<file path="config.mk">
export PLATFORM = asap7
export DESIGN_NAME = main_control_fsm
export DESIGN_NICKNAME = d
export VERILOG_FILES = /design/src/rtl/core_ctrl_pkg.sv /design/src/rtl/main_control_fsm.sv
export SDC_FILE = /design/constraint.sdc
export NUM_CORES = 1
export LEC_CHECK = 0
export ABC_AREA = 1
export BUFFER_PORTS_ARGS = -buffer_cell BUFx2_ASAP7_75t_R
export CAP_MARGIN = 40
export CORE_MARGIN = 1.5
export CORE_UTILIZATION = 53
export CORNER = TC
export DETAILED_ROUTE_END_ITERATION = 8
export PLACE_DENSITY = 0.89
export SYNTH_ARGS = -nofsm -noshare
export SYNTH_HDL_FRONTEND = slang
export SYNTH_SLANG_ARGS = --single-unit
</file>
<file path="constraint.sdc">
# times in ps, capacitances in fF
create_clock -name i_clk -period 630 [get_ports i_clk]
set_clock_uncertainty 10 [all_clocks]
set_input_delay 31.5 -clock i_clk [delete_from_list [all_inputs] [get_ports i_clk]]
set_output_delay 31.5 -clock i_clk [all_outputs]
set_load 1 [all_outputs]
</file>
<file path="src/rtl/core_ctrl_pkg.sv">
// Shared constants for the multi-cycle core control path: opcodes, FSM states,
// ALU operand mux encodings and the aluop code shared with alu_control.
package core_ctrl_pkg;

   localparam logic [6:0] OPC_LOAD   = 7'b0000011;
   localparam logic [6:0] OPC_STORE  = 7'b0100011;
   localparam logic [6:0] OPC_OP     = 7'b0110011;
   localparam logic [6:0] OPC_OP_IMM = 7'b0010011;
   localparam logic [6:0] OPC_BRANCH = 7'b1100011;

   typedef enum logic [3:0] {
      StFetch    = 4'd0,
      StDecode   = 4'd1,
      StMemAddr  = 4'd2,
      StMemRead  = 4'd3,
      StMemWb    = 4'd4,
      StMemWrite = 4'd5,
      StExecR    = 4'd6,
      StExecI    = 4'd7,
      StAluWb    = 4'd8,
      StBranch   = 4'd9,
      StHalt     = 4'd10
   } state_t;

   localparam logic [1:0] SRCA_PC    = 2'b00;
   localparam logic [1:0] SRCA_OLDPC = 2'b01;
   localparam logic [1:0] SRCA_RS1   = 2'b10;

   localparam logic [1:0] SRCB_RS2   = 2'b00;
   localparam logic [1:0] SRCB_FOUR  = 2'b01;
   localparam logic [1:0] SRCB_IMM   = 2'b10;

   localparam logic [1:0] ALUOP_ADD   = 2'b00;
   localparam logic [1:0] ALUOP_SUB   = 2'b01;
   localparam logic [1:0] ALUOP_RTYPE = 2'b10;

endpackage

</file>
<file path="src/rtl/main_control_fsm.sv">
// Multi-cycle main control FSM: sequences fetch/decode/execute/memory/writeback and
// drives all datapath strobes, mux selects and the aluop/force_add pair.
module main_control_fsm
   import core_ctrl_pkg::*;
#(
   parameter int unsigned OPC_W = 7
) (
   input  logic             i_clk,
   input  logic             i_rst_n,
   input  logic [OPC_W-1:0] i_opcode,
   input  logic             i_mem_ready,
   output logic             o_pc_write,
   output logic             o_pc_write_cond,
   output logic             o_ir_write,
   output logic             o_iord,
   output logic             o_mem_read,
   output logic             o_mem_write,
   output logic             o_reg_write,
   output logic             o_mem_to_reg,
   output logic [1:0]       o_alu_src_a,
   output logic [1:0]       o_alu_src_b,
   output logic             o_pc_source,
   output logic [1:0]       o_aluop,
   output logic             o_force_add,
   output logic             o_instr_retired,
   output logic             o_halted
);

   state_t r_state;
   state_t w_state_next;

   always_ff @(posedge i_clk) begin
      if (!i_rst_n) begin
         r_state <= StFetch;
      end else begin
         r_state <= w_state_next;
      end
   end

   always_comb begin
      w_state_next = StFetch;
      unique case (r_state)
         StFetch:    w_state_next = i_mem_ready ? StDecode : StFetch;
         StDecode: begin
            if (i_opcode == OPC_LOAD || i_opcode == OPC_STORE) begin
               w_state_next = StMemAddr;
            end else if (i_opcode == OPC_OP) begin
               w_state_next = StExecR;
            end else if (i_opcode == OPC_OP_IMM) begin
               w_state_next = StExecI;
            end else if (i_opcode == OPC_BRANCH) begin
               w_state_next = StBranch;
            end else begin
               w_state_next = StHalt;
            end
         end
         StMemAddr:  w_state_next = (i_opcode == OPC_LOAD) ? StMemRead : StMemWrite;
         StMemRead:  w_state_next = i_mem_ready ? StMemWb : StMemRead;
         StMemWb:    w_state_next = StFetch;
         StMemWrite: w_state_next = i_mem_ready ? StFetch : StMemWrite;
         StExecR:    w_state_next = StAluWb;
         StExecI:    w_state_next = StAluWb;
         StAluWb:    w_state_next = StFetch;
         StBranch:   w_state_next = StFetch;
         StHalt:     w_state_next = StHalt;
         default:    w_state_next = StFetch;
      endcase
   end

   // Outputs are forced low while reset is held, independent of the state register.
   always_comb begin
      o_pc_write      = 1'b0;
      o_pc_write_cond = 1'b0;
      o_ir_write      = 1'b0;
      o_iord          = 1'b0;
      o_mem_read      = 1'b0;
      o_mem_write     = 1'b0;
      o_reg_write     = 1'b0;
      o_mem_to_reg    = 1'b0;
      o_alu_src_a     = SRCA_PC;
      o_alu_src_b     = SRCB_RS2;
      o_pc_source     = 1'b0;
      o_aluop         = ALUOP_ADD;
      o_force_add     = 1'b0;
      o_instr_retired = 1'b0;
      o_halted        = 1'b0;
      if (i_rst_n) begin
         unique case (r_state)
            StFetch: begin
               o_mem_read  = 1'b1;
               o_alu_src_a = SRCA_PC;
               o_alu_src_b = SRCB_FOUR;
               o_aluop     = ALUOP_ADD;
               o_force_add = 1'b1;
               o_ir_write  = i_mem_ready;
               o_pc_write  = i_mem_ready;
            end
            StDecode: begin
               o_alu_src_a = SRCA_OLDPC;
               o_alu_src_b = SRCB_IMM;
               o_force_add = 1'b1;
            end
            StMemAddr: begin
               o_alu_src_a = SRCA_RS1;
               o_alu_src_b = SRCB_IMM;
               o_force_add = 1'b1;
            end
            StMemRead: begin
               o_mem_read = 1'b1;
               o_iord     = 1'b1;
            end
            StMemWb: begin
               o_reg_write     = 1'b1;
               o_mem_to_reg    = 1'b1;
               o_instr_retired = 1'b1;
            end
            StMemWrite: begin
               o_mem_write     = 1'b1;
               o_iord          = 1'b1;
               o_instr_retired = i_mem_ready;
            end
            StExecR: begin
               o_alu_src_a = SRCA_RS1;
               o_alu_src_b = SRCB_RS2;
               o_aluop     = ALUOP_RTYPE;
            end
            StExecI: begin
               o_alu_src_a = SRCA_RS1;
               o_alu_src_b = SRCB_IMM;
               o_aluop     = ALUOP_ADD;
            end
            StAluWb: begin
               o_reg_write     = 1'b1;
               o_instr_retired = 1'b1;
            end
            StBranch: begin
               o_alu_src_a     = SRCA_RS1;
               o_alu_src_b     = SRCB_RS2;
               o_aluop         = ALUOP_SUB;
               o_pc_write_cond = 1'b1;
               o_pc_source     = 1'b1;
               o_instr_retired = 1'b1;
            end
            StHalt:  o_halted = 1'b1;
            default: o_halted = 1'b0;
         endcase
      end
   end

endmodule

</file>
Word level (Yosys, flattened, before mapping)

Index checks and enable logic that the tools add are counted.

Bits in registers: 4
Input port bits: 10
Output and inout bits: 18

Equality and inequality tests: 15
Muxes and demuxes: 35
Reductions and logical operators: 10

Operators by type and width:

| kind                                                 | number |
|---|---|
| one-hot mux 4 bit (7 select lines)                   | 1 |
| two-way mux 1 bit                                    | 20 |
| equality test 4 x 3 -> 1 bit (second input constant) | 4 |
| equality test 7 x 6 -> 1 bit (second input constant) | 2 |
| equality test 4 bit (second input constant)          | 3 |
| two-way mux 4 bit                                    | 3 |
| one-hot mux 2 bit (2 select lines)                   | 3 |
| two-way mux 3 bit                                    | 3 |
| OR reduction 3 bit                                   | 3 |
| equality test 4 x 2 -> 1 bit (second input constant) | 2 |
| two-way mux 2 bit                                    | 4 |
| OR reduction 2 bit                                   | 4 |
| equality test 7 x 2 -> 1 bit (second input constant) | 1 |
| equality test 7 x 5 -> 1 bit (second input constant) | 1 |
| equality test 7 bit (second input constant)          | 1 |
| equality test 4 x 1 -> 1 bit (second input constant) | 1 |
| zero test 4 bit                                      | 1 |
| OR reduction 4 bit                                   | 1 |
| one-hot mux 1 bit (2 select lines)                   | 1 |
| logical OR 1 bit                                     | 1 |

Depth between registers and ports, before layout

Gate-level depths: netlist (run 1).

Depth in word-level cells: 6
Mapped depth: 6

Worst setup path after synthesis (run 1)

Ideal clock, no wire load.

Kind: register -> output
Start: register r_state[1]
End: output port o_alu_src_b[1]
Arrival time: 192.8 ps
Required time: 588.5 ps
Slack: 395.7 ps
Stages on the path, launching flop included: 6
Path through: DFFHQNx1 INVx4 NOR2x2 NAND2x1 AND3x1 NOR2x1

Word-level cells in the longest chain between the ends: 4

Ends and longest elaborated chain:

| what                                                 | line                   | source |
|---|---|---|
| start, declared                                      | main_control_fsm.sv:29 | `state_t r_state;` |
| start signal, assigned                               | main_control_fsm.sv:34 | `r_state <= StFetch;` |
| start signal, assigned                               | main_control_fsm.sv:36 | `r_state <= w_state_next;` |
| equality test 4 x 2 -> 1 bit (tied with other cells) | main_control_fsm.sv:88 | `unique case (r_state)` |
| OR reduction 3 bit (no line)                         | --                     |  |
| one-hot mux 2 bit (2 select lines) (*)               | main_control_fsm.sv:88 |  |
| two-way mux 2 bit (*)                                | main_control_fsm.sv:87 | `if (i_rst_n) begin` |
| end, declared                                        | main_control_fsm.sv:21 | `output logic [1:0] o_alu_src_b,` |

Every way passes the cells marked *; elsewhere a longest branch is shown, timed or not.

Worst setup path after layout (run 1)

Same ends and word-level chain as after synthesis.

==> impl_metrics.json, run 1 <==
{
  "place.gp.congestion": 0.478,
  "async_flop_share_pct": 0,
  "max_freq_ghz": 3.26,
  "yosys-top-cells-count": "15 x NOR2x1, 9 x AND3x1, 9 x INVx1, 8 x NAND2x1, 7 x AOI21x1",
  "yosys.area.top_type": "NOR2x1",
  "hpwlAfterDp_um": 176,
  "ant_nets": 0,
  "hold_buffers": 0,
  "num_vias": 756,
  "largest_reg_flops": 4,
  "hold_violations": 0,
  "antennaDiodeCount": 0,
  "worstSetupStartpoint": "r_state[1]",
  "ios": 28,
  "placementRows": 15,
  "grt_setup_unrepaired": "no",
  "finalNetCount": 125,
  "grt_pass1_wl_um": 322,
  "grt_pass1_vias": 796,
  "regMostFlops": "r_state",
  "drt_pass1_iterations": 3,
  "drt_wl_total_um": 193,
  "powerDensity_mw_per_mm2": 4030,
  "cp_max_fo": 6,
  "syn_nets": 98,
  "cp.required_ps": 589,
  "synth_cells": 88,
  "drive_gt1_share_pct": 42.5,
  "yosys_warnings": 1,
  "worstHoldPathCells": 4,
  "portBuffers": 27,
  "post-cts-setup-buffers": 0,
  "r2r_setup_slack_ps": 402,
  "ctsResizeCount": 0,
  "arrival_ps": 266,
  "die-area_um2": 51.6,
  "crit_path_start_kind": "register",
  "finalCritPeriodShare_pct": 48.7,
  "htreeDepth": 1,
  "final_util_pct": 71.1,
  "synthFlopType": "DFFHQNx1",
  "synth_top_area_share_pct": 14.1,
  "outcome": "finished clean",
  "setup_tns_ps": 0,
  "syn_to_final_growth_pct": 28.9,
  "clkTransAtPathRegs_ps": 9,
  "grt_remaining_overflow": 0,
  "avgViaCountPerCell": 5.29,
  "cts_sinks": 4,
  "netlist_top_cells_area": "NOR2x1 14%, DFFHQNx1 13%, AOI21x1 8.8%",
  "grt_usage_pct": 4.77,
  "endpoint_kind": "primary output",
  "leakage_uw": 0.0110,
  "core_um2": 16.8,
  "hold_start": "i_opcode[5]",
  "ys_seq_area_share_pct": 12.6,
  "drc": 0,
  "worst-setup-path-type": "register to primary output",
  "cts_buffers": 3,
  "finalCriticalPeriod_ps": 307,
  "clock_path_buffers": 2,
  "reg_top3": "r_state: 4 flops",
  "ys_seq_elements": 4,
  "wl_per_cell_um": 1.35,
  "cts-root-buf": "BUFx2",
  "max-slew-margin-rel_pct": 77.8,
  "ir_drop_mv": 1.27,
  "timing.rr.start": "r_state[1]",
  "initial_core_util_pct": 55.1,
  "synth.avg_cell_area_um2": 0.106,
  "hold_path_class": "input port to register",
  "setup_viol": 0,
  "clock_latency_ps": 34,
  "max-cap-violations": 0,
  "grt_max_degree": 11,
  "syn_area_um2": 9.29,
  "drt-initial-drc-count": 18,
  "dieHeight_um": 7.19,
  "slew_viol_final": 0,
  "rr_worst_depth": 6,
  "synth.most_common_cell": "NOR2x1",
  "die_w_um": 7.19,
  "netlist-cell-type-count": 20,
  "tightestPinTransition_ps": 71.2,
  "cts_tree": "done"
}
## layer usage
layer | part of all wire [%] | GRT usage (%) | routed length (µm) | up-vias
M5 | 6.2 | 2.58 | 12 | 0
M7 | 0 | 0 | 0 | -
M2 | 35 | 8.24 | 67 | 378
M1 | - | - | - | 329
M6 | 0 | 0 | 0 | 0
M3 | 51 | 10.9 | 99 | 36
M4 | 6.7 | 1.15 | 13 | 13
## through the flow
| step | setup slack [ps] | instance area (µm²) | power [µW] | cells | hold slack (ps) |
|---|---|---|---|---|---|
| floorplan | 396 | 9.29 | 34.7 | 88 | 37.6 |
| global placement | 368 | 11.8 | 40.6 | 140 | 62.2 |
| detailed placement | 361 | 11.8 | 41.2 | 140 | 63.3 |
| CTS | 324 | 12.0 | 48.6 | 143 | 27.1 |
| global route | 317 | 12.0 | 49.9 | 143 | 28.6 |
| finish | 323 | 12.0 | 48.3 | 143 | 26.6 |
## cells by family (layout without fill, tap and decap cells)
family	Yosys count	in the layout	synth area share (%)
AO/OA/AOI/OAI	18	18	21.4
flip-flops	4	4	12.6
AND/OR/NAND/NOR	49	49	55.6
buffers and inverters	17	42	10.5
## path summary, 6_finish.rpt
path                         end
setup / recovery  o_alu_src_b[1]
hold / removal        r_state[0]
setup reg to reg      r_state[1]
hold reg to reg       r_state[3]
## critical path, cell delays in order (launching register included)
cell	delay, ps
DFFHQNx1	71
INVx4	21
NOR2x2	23
NAND2x1	43
AND3x1	36
NOR2x1	11
BUFx2	24
## where the power goes
| part | switching [µW] | leakage, µW | internal, µW | total [µW] |
|---|---|---|---|---|
| logic | 16.6 | 0.00990 | 12.2 | 28.8 |
| registers | 2.27 | 0.000889 | 9.80 | 12.1 |
| clock network | 2.65 | 0.000205 | 4.77 | 7.42 |
## layout by cell type, fill, tap and decap left out, types with 2 or more instances in the layout
cell type   n
BUFx2      30
DFFHQNx1    4
AND3x1      9
OAI21x1     4
NOR2x1     15
NAND2x2     4
AND2x2      3
INVx2       2
AOI21x1     7
NAND3x1     3
AO21x1      4
NOR2x2      4
OA21x2      2
NAND2x1     8
AND2x4      2
INVx1       9
## layout make-up
class / count / area, µm²
Clock buffer: 3 / 0.219
Fill cell: 118 / 4.87
Inverter: 12 / 0.598
Multi-Input combinational cell: 67 / 7.14
Sequential cell: 4 / 1.17
Tap cell: 30 / 0.875
Timing Repair Buffer: 27 / 1.97
Power figures use the tool's default switching activity.
==> run 2, diff against run 1 <==
--- a/config.mk
+++ b/config.mk
@@ -9,10 +9,10 @@
 export BUFFER_PORTS_ARGS = -buffer_cell BUFx2_ASAP7_75t_R
 export CAP_MARGIN = 40
 export CORE_MARGIN = 1.5
-export CORE_UTILIZATION = 53
+export CORE_UTILIZATION = 49
 export CORNER = TC
 export DETAILED_ROUTE_END_ITERATION = 8
-export PLACE_DENSITY = 0.89
+export PLACE_DENSITY = 0.84
 export SYNTH_ARGS = -nofsm -noshare
 export SYNTH_HDL_FRONTEND = slang
 export SYNTH_SLANG_ARGS = --single-unit
==> constraint.sdc (replaced) <==
# times in ps, capacitances in fF
create_clock -name i_clk -period 290 [get_ports i_clk]
set_clock_uncertainty 10 [all_clocks]
set_input_delay 14.5 -clock i_clk [delete_from_list [all_inputs] [get_ports i_clk]]
set_output_delay 14.5 -clock i_clk [all_outputs]
set_load 1 [all_outputs]
==> run 2 against run 1 <==
  * Final area increased by 0.49%
  * Power increased by 120%
  * Sequential share of layout area about the same
  * Worst hold slack worse by 18 ps
  * Largest cell class unchanged
==> impl_metrics.json, run 2 (same netlist as run 1, synthesis figures left out) <==
{
  "grt_remaining_overflow": 0,
  "crit_path_start_kind": "register",
  "leakage_uw": 0.0111,
  "crit_chain": "AND2x2 -> AND2x4 -> INVx1 -> AND3x1 -> NOR2x1 -> BUFx2",
  "layout_commonest_cell": "BUFx2",
  "finalCriticalPeriod_ps": 277,
  "avgViaCountPerCell": 5.71,
  "rr_worst_depth": 6,
  "cp_max_fo": 7,
  "max-slew-margin-rel_pct": 77.7,
  "die-area_um2": 54.1,
  "cp.depth": 6,
  "place.gp.congestion": 0.476,
  "ios": 28,
  "portBuffers": 27,
  "cts_buffers": 3,
  "max-cap-violations": 0,
  "r2r_setup_slack_ps": 69,
  "initial_core_util_pct": 53.1,
  "regArea_um2": 1.17,
  "reg_top3": "r_state: 4 flops",
  "setup_viol": 0,
  "dieHeight_um": 7.35,
  "ir_drop_mv": 3.34,
  "clock_latency_ps": 34,
  "hold_path_class": "input port to register",
  "worst_slack_ps": 13.1,
  "syn_to_final_growth_pct": 29.5,
  "placementRows": 15,
  "cp_top_family": "simple AND/OR/NAND/NOR gates",
  "hpwlAfterDp_um": 174,
  "grt_usage_pct": 4.70,
  "drt_pass1_iterations": 2,
  "core_um2": 17.5,
  "cts_tree": "done",
  "finalNetCount": 125,
  "drive_gt1_share_pct": 43.4,
  "multi_input_area_um2": 7.20,
  "drc": 0,
  "largest_reg_flops": 4,
  "slew_viol_final": 0,
  "htreeDepth": 1,
  "max_freq_ghz": 3.61,
  "num_vias": 816,
  "worst-setup-path-type": "register to primary output",
  "cts_sinks": 4,
  "clock_path_buffers": 2,
  "grt_max_degree": 11,
  "dp_worst_setup_slack_ps": 41.5,
  "grt_pass1_wl_um": 328,
  "worst-path-buf-inv": 2,
  "regMostFlops": "r_state",
  "post-cts-setup-buffers": 0,
  "setup_tns_ps": 0,
  "arrival_ps": 252,
  "timing.rr.start": "r_state[1]",
  "tightestPinTransition_ps": 71.5,
  "ctsResizeCount": 0,
  "powerDensity_mw_per_mm2": 8800,
  "outcome": "finished clean",
  "critPathMaxStageDelay_ps": 67,
  "cp.required_ps": 266,
  "drt-initial-drc-count": 45,
  "wl_per_cell_um": 1.36,
  "grt_setup_unrepaired": "no",
  "endpoint_kind": "primary output",
  "grt_pass1_vias": 786,
  "endpoint": "o_alu_src_b[1]",
  "finalCritPeriodShare_pct": 95.5,
  "n_fill_cell": 121,
  "hold_buffers": 0,
  "drt_wl_total_um": 194,
  "antennaDiodeCount": 0,
  "ant_nets": 0,
  "clkTransAtPathRegs_ps": 9,
  "crit_path_top_delay_cell": "DFFHQNx1",
  "worstSetupStartpoint": "r_state[2]",
  "rr_endpoint": "r_state[0]",
  "die_w_um": 7.35,
  "cts-root-buf": "BUFx2",
  "hold_violations": 0,
  "final_cell_mix": "30 x BUFx2, 15 x NOR2x1, 9 x INVx1, 9 x AND3x1"
}
run 2: cell types whose count changed in the layout (fill, tap and decap cells not counted):
cell,before,now
NAND2x1,8,7
NAND2x2,4,5
run 2: metrics by stage:
step	area, µm²	hold slack (ps)	total power (µW)	cells	utilization, %
floorplan	9.29	20.6	75.3	88	-
global placement	11.8	45.0	88.3	140	67.2
detailed placement	11.8	45.8	89.3	140	67.2
CTS	12.0	9.04	105	143	68.4
global route	12.0	9.46	110	143	68.8
finish	12.0	9.06	106	143	68.8
run 2: worst min path at each step:
stage | start | endpoint | cells after the start | slack [ps]
after global routing | i_opcode[5] | r_state[0] | 4 | 9
final | i_opcode[5] | r_state[0] | 4 | 9
after floorplan | i_opcode[5] | r_state[0] | 3 | 21
after detailed placement | i_opcode[5] | r_state[0] | 4 | 46
after global placement | i_opcode[5] | r_state[0] | 4 | 45
after CTS | i_opcode[5] | r_state[0] | 4 | 9
run 2: where the power goes:
| group | leakage, µW | internal (µW) | switching, µW |
|---|---|---|---|
| sequential | 0.000889 | 21.3 | 4.90 |
| combinational | 0.00998 | 26.7 | 36.5 |
| clock | 0.000205 | 10.4 | 6.02 |
run 2: layer usage:
metal	routed length [µm]	global-route usage (%)
M5	14	2.37
M2	68	9.29
M3	94	9.38
M4	17	1.85
M7	0	0
M6	0	0
run 2: cell type report:
| cell class | instances | area share (%) |
|---|---|---|
| sequential | 4 | 9.70 |
| multi-input combinational | 67 | 59.9 |
| inverter | 12 | 4.97 |
| timing repair buffer | 27 | 16.4 |
| clock buffer | 3 | 1.82 |
| tap | 30 | 7.27 |
run 2: worst min-delay path: cells and delay by family:
family | cells | cell delay [ps]
AOI/OAI and AO/OA | 3 | 32
buffers and inverters | 1 | 17
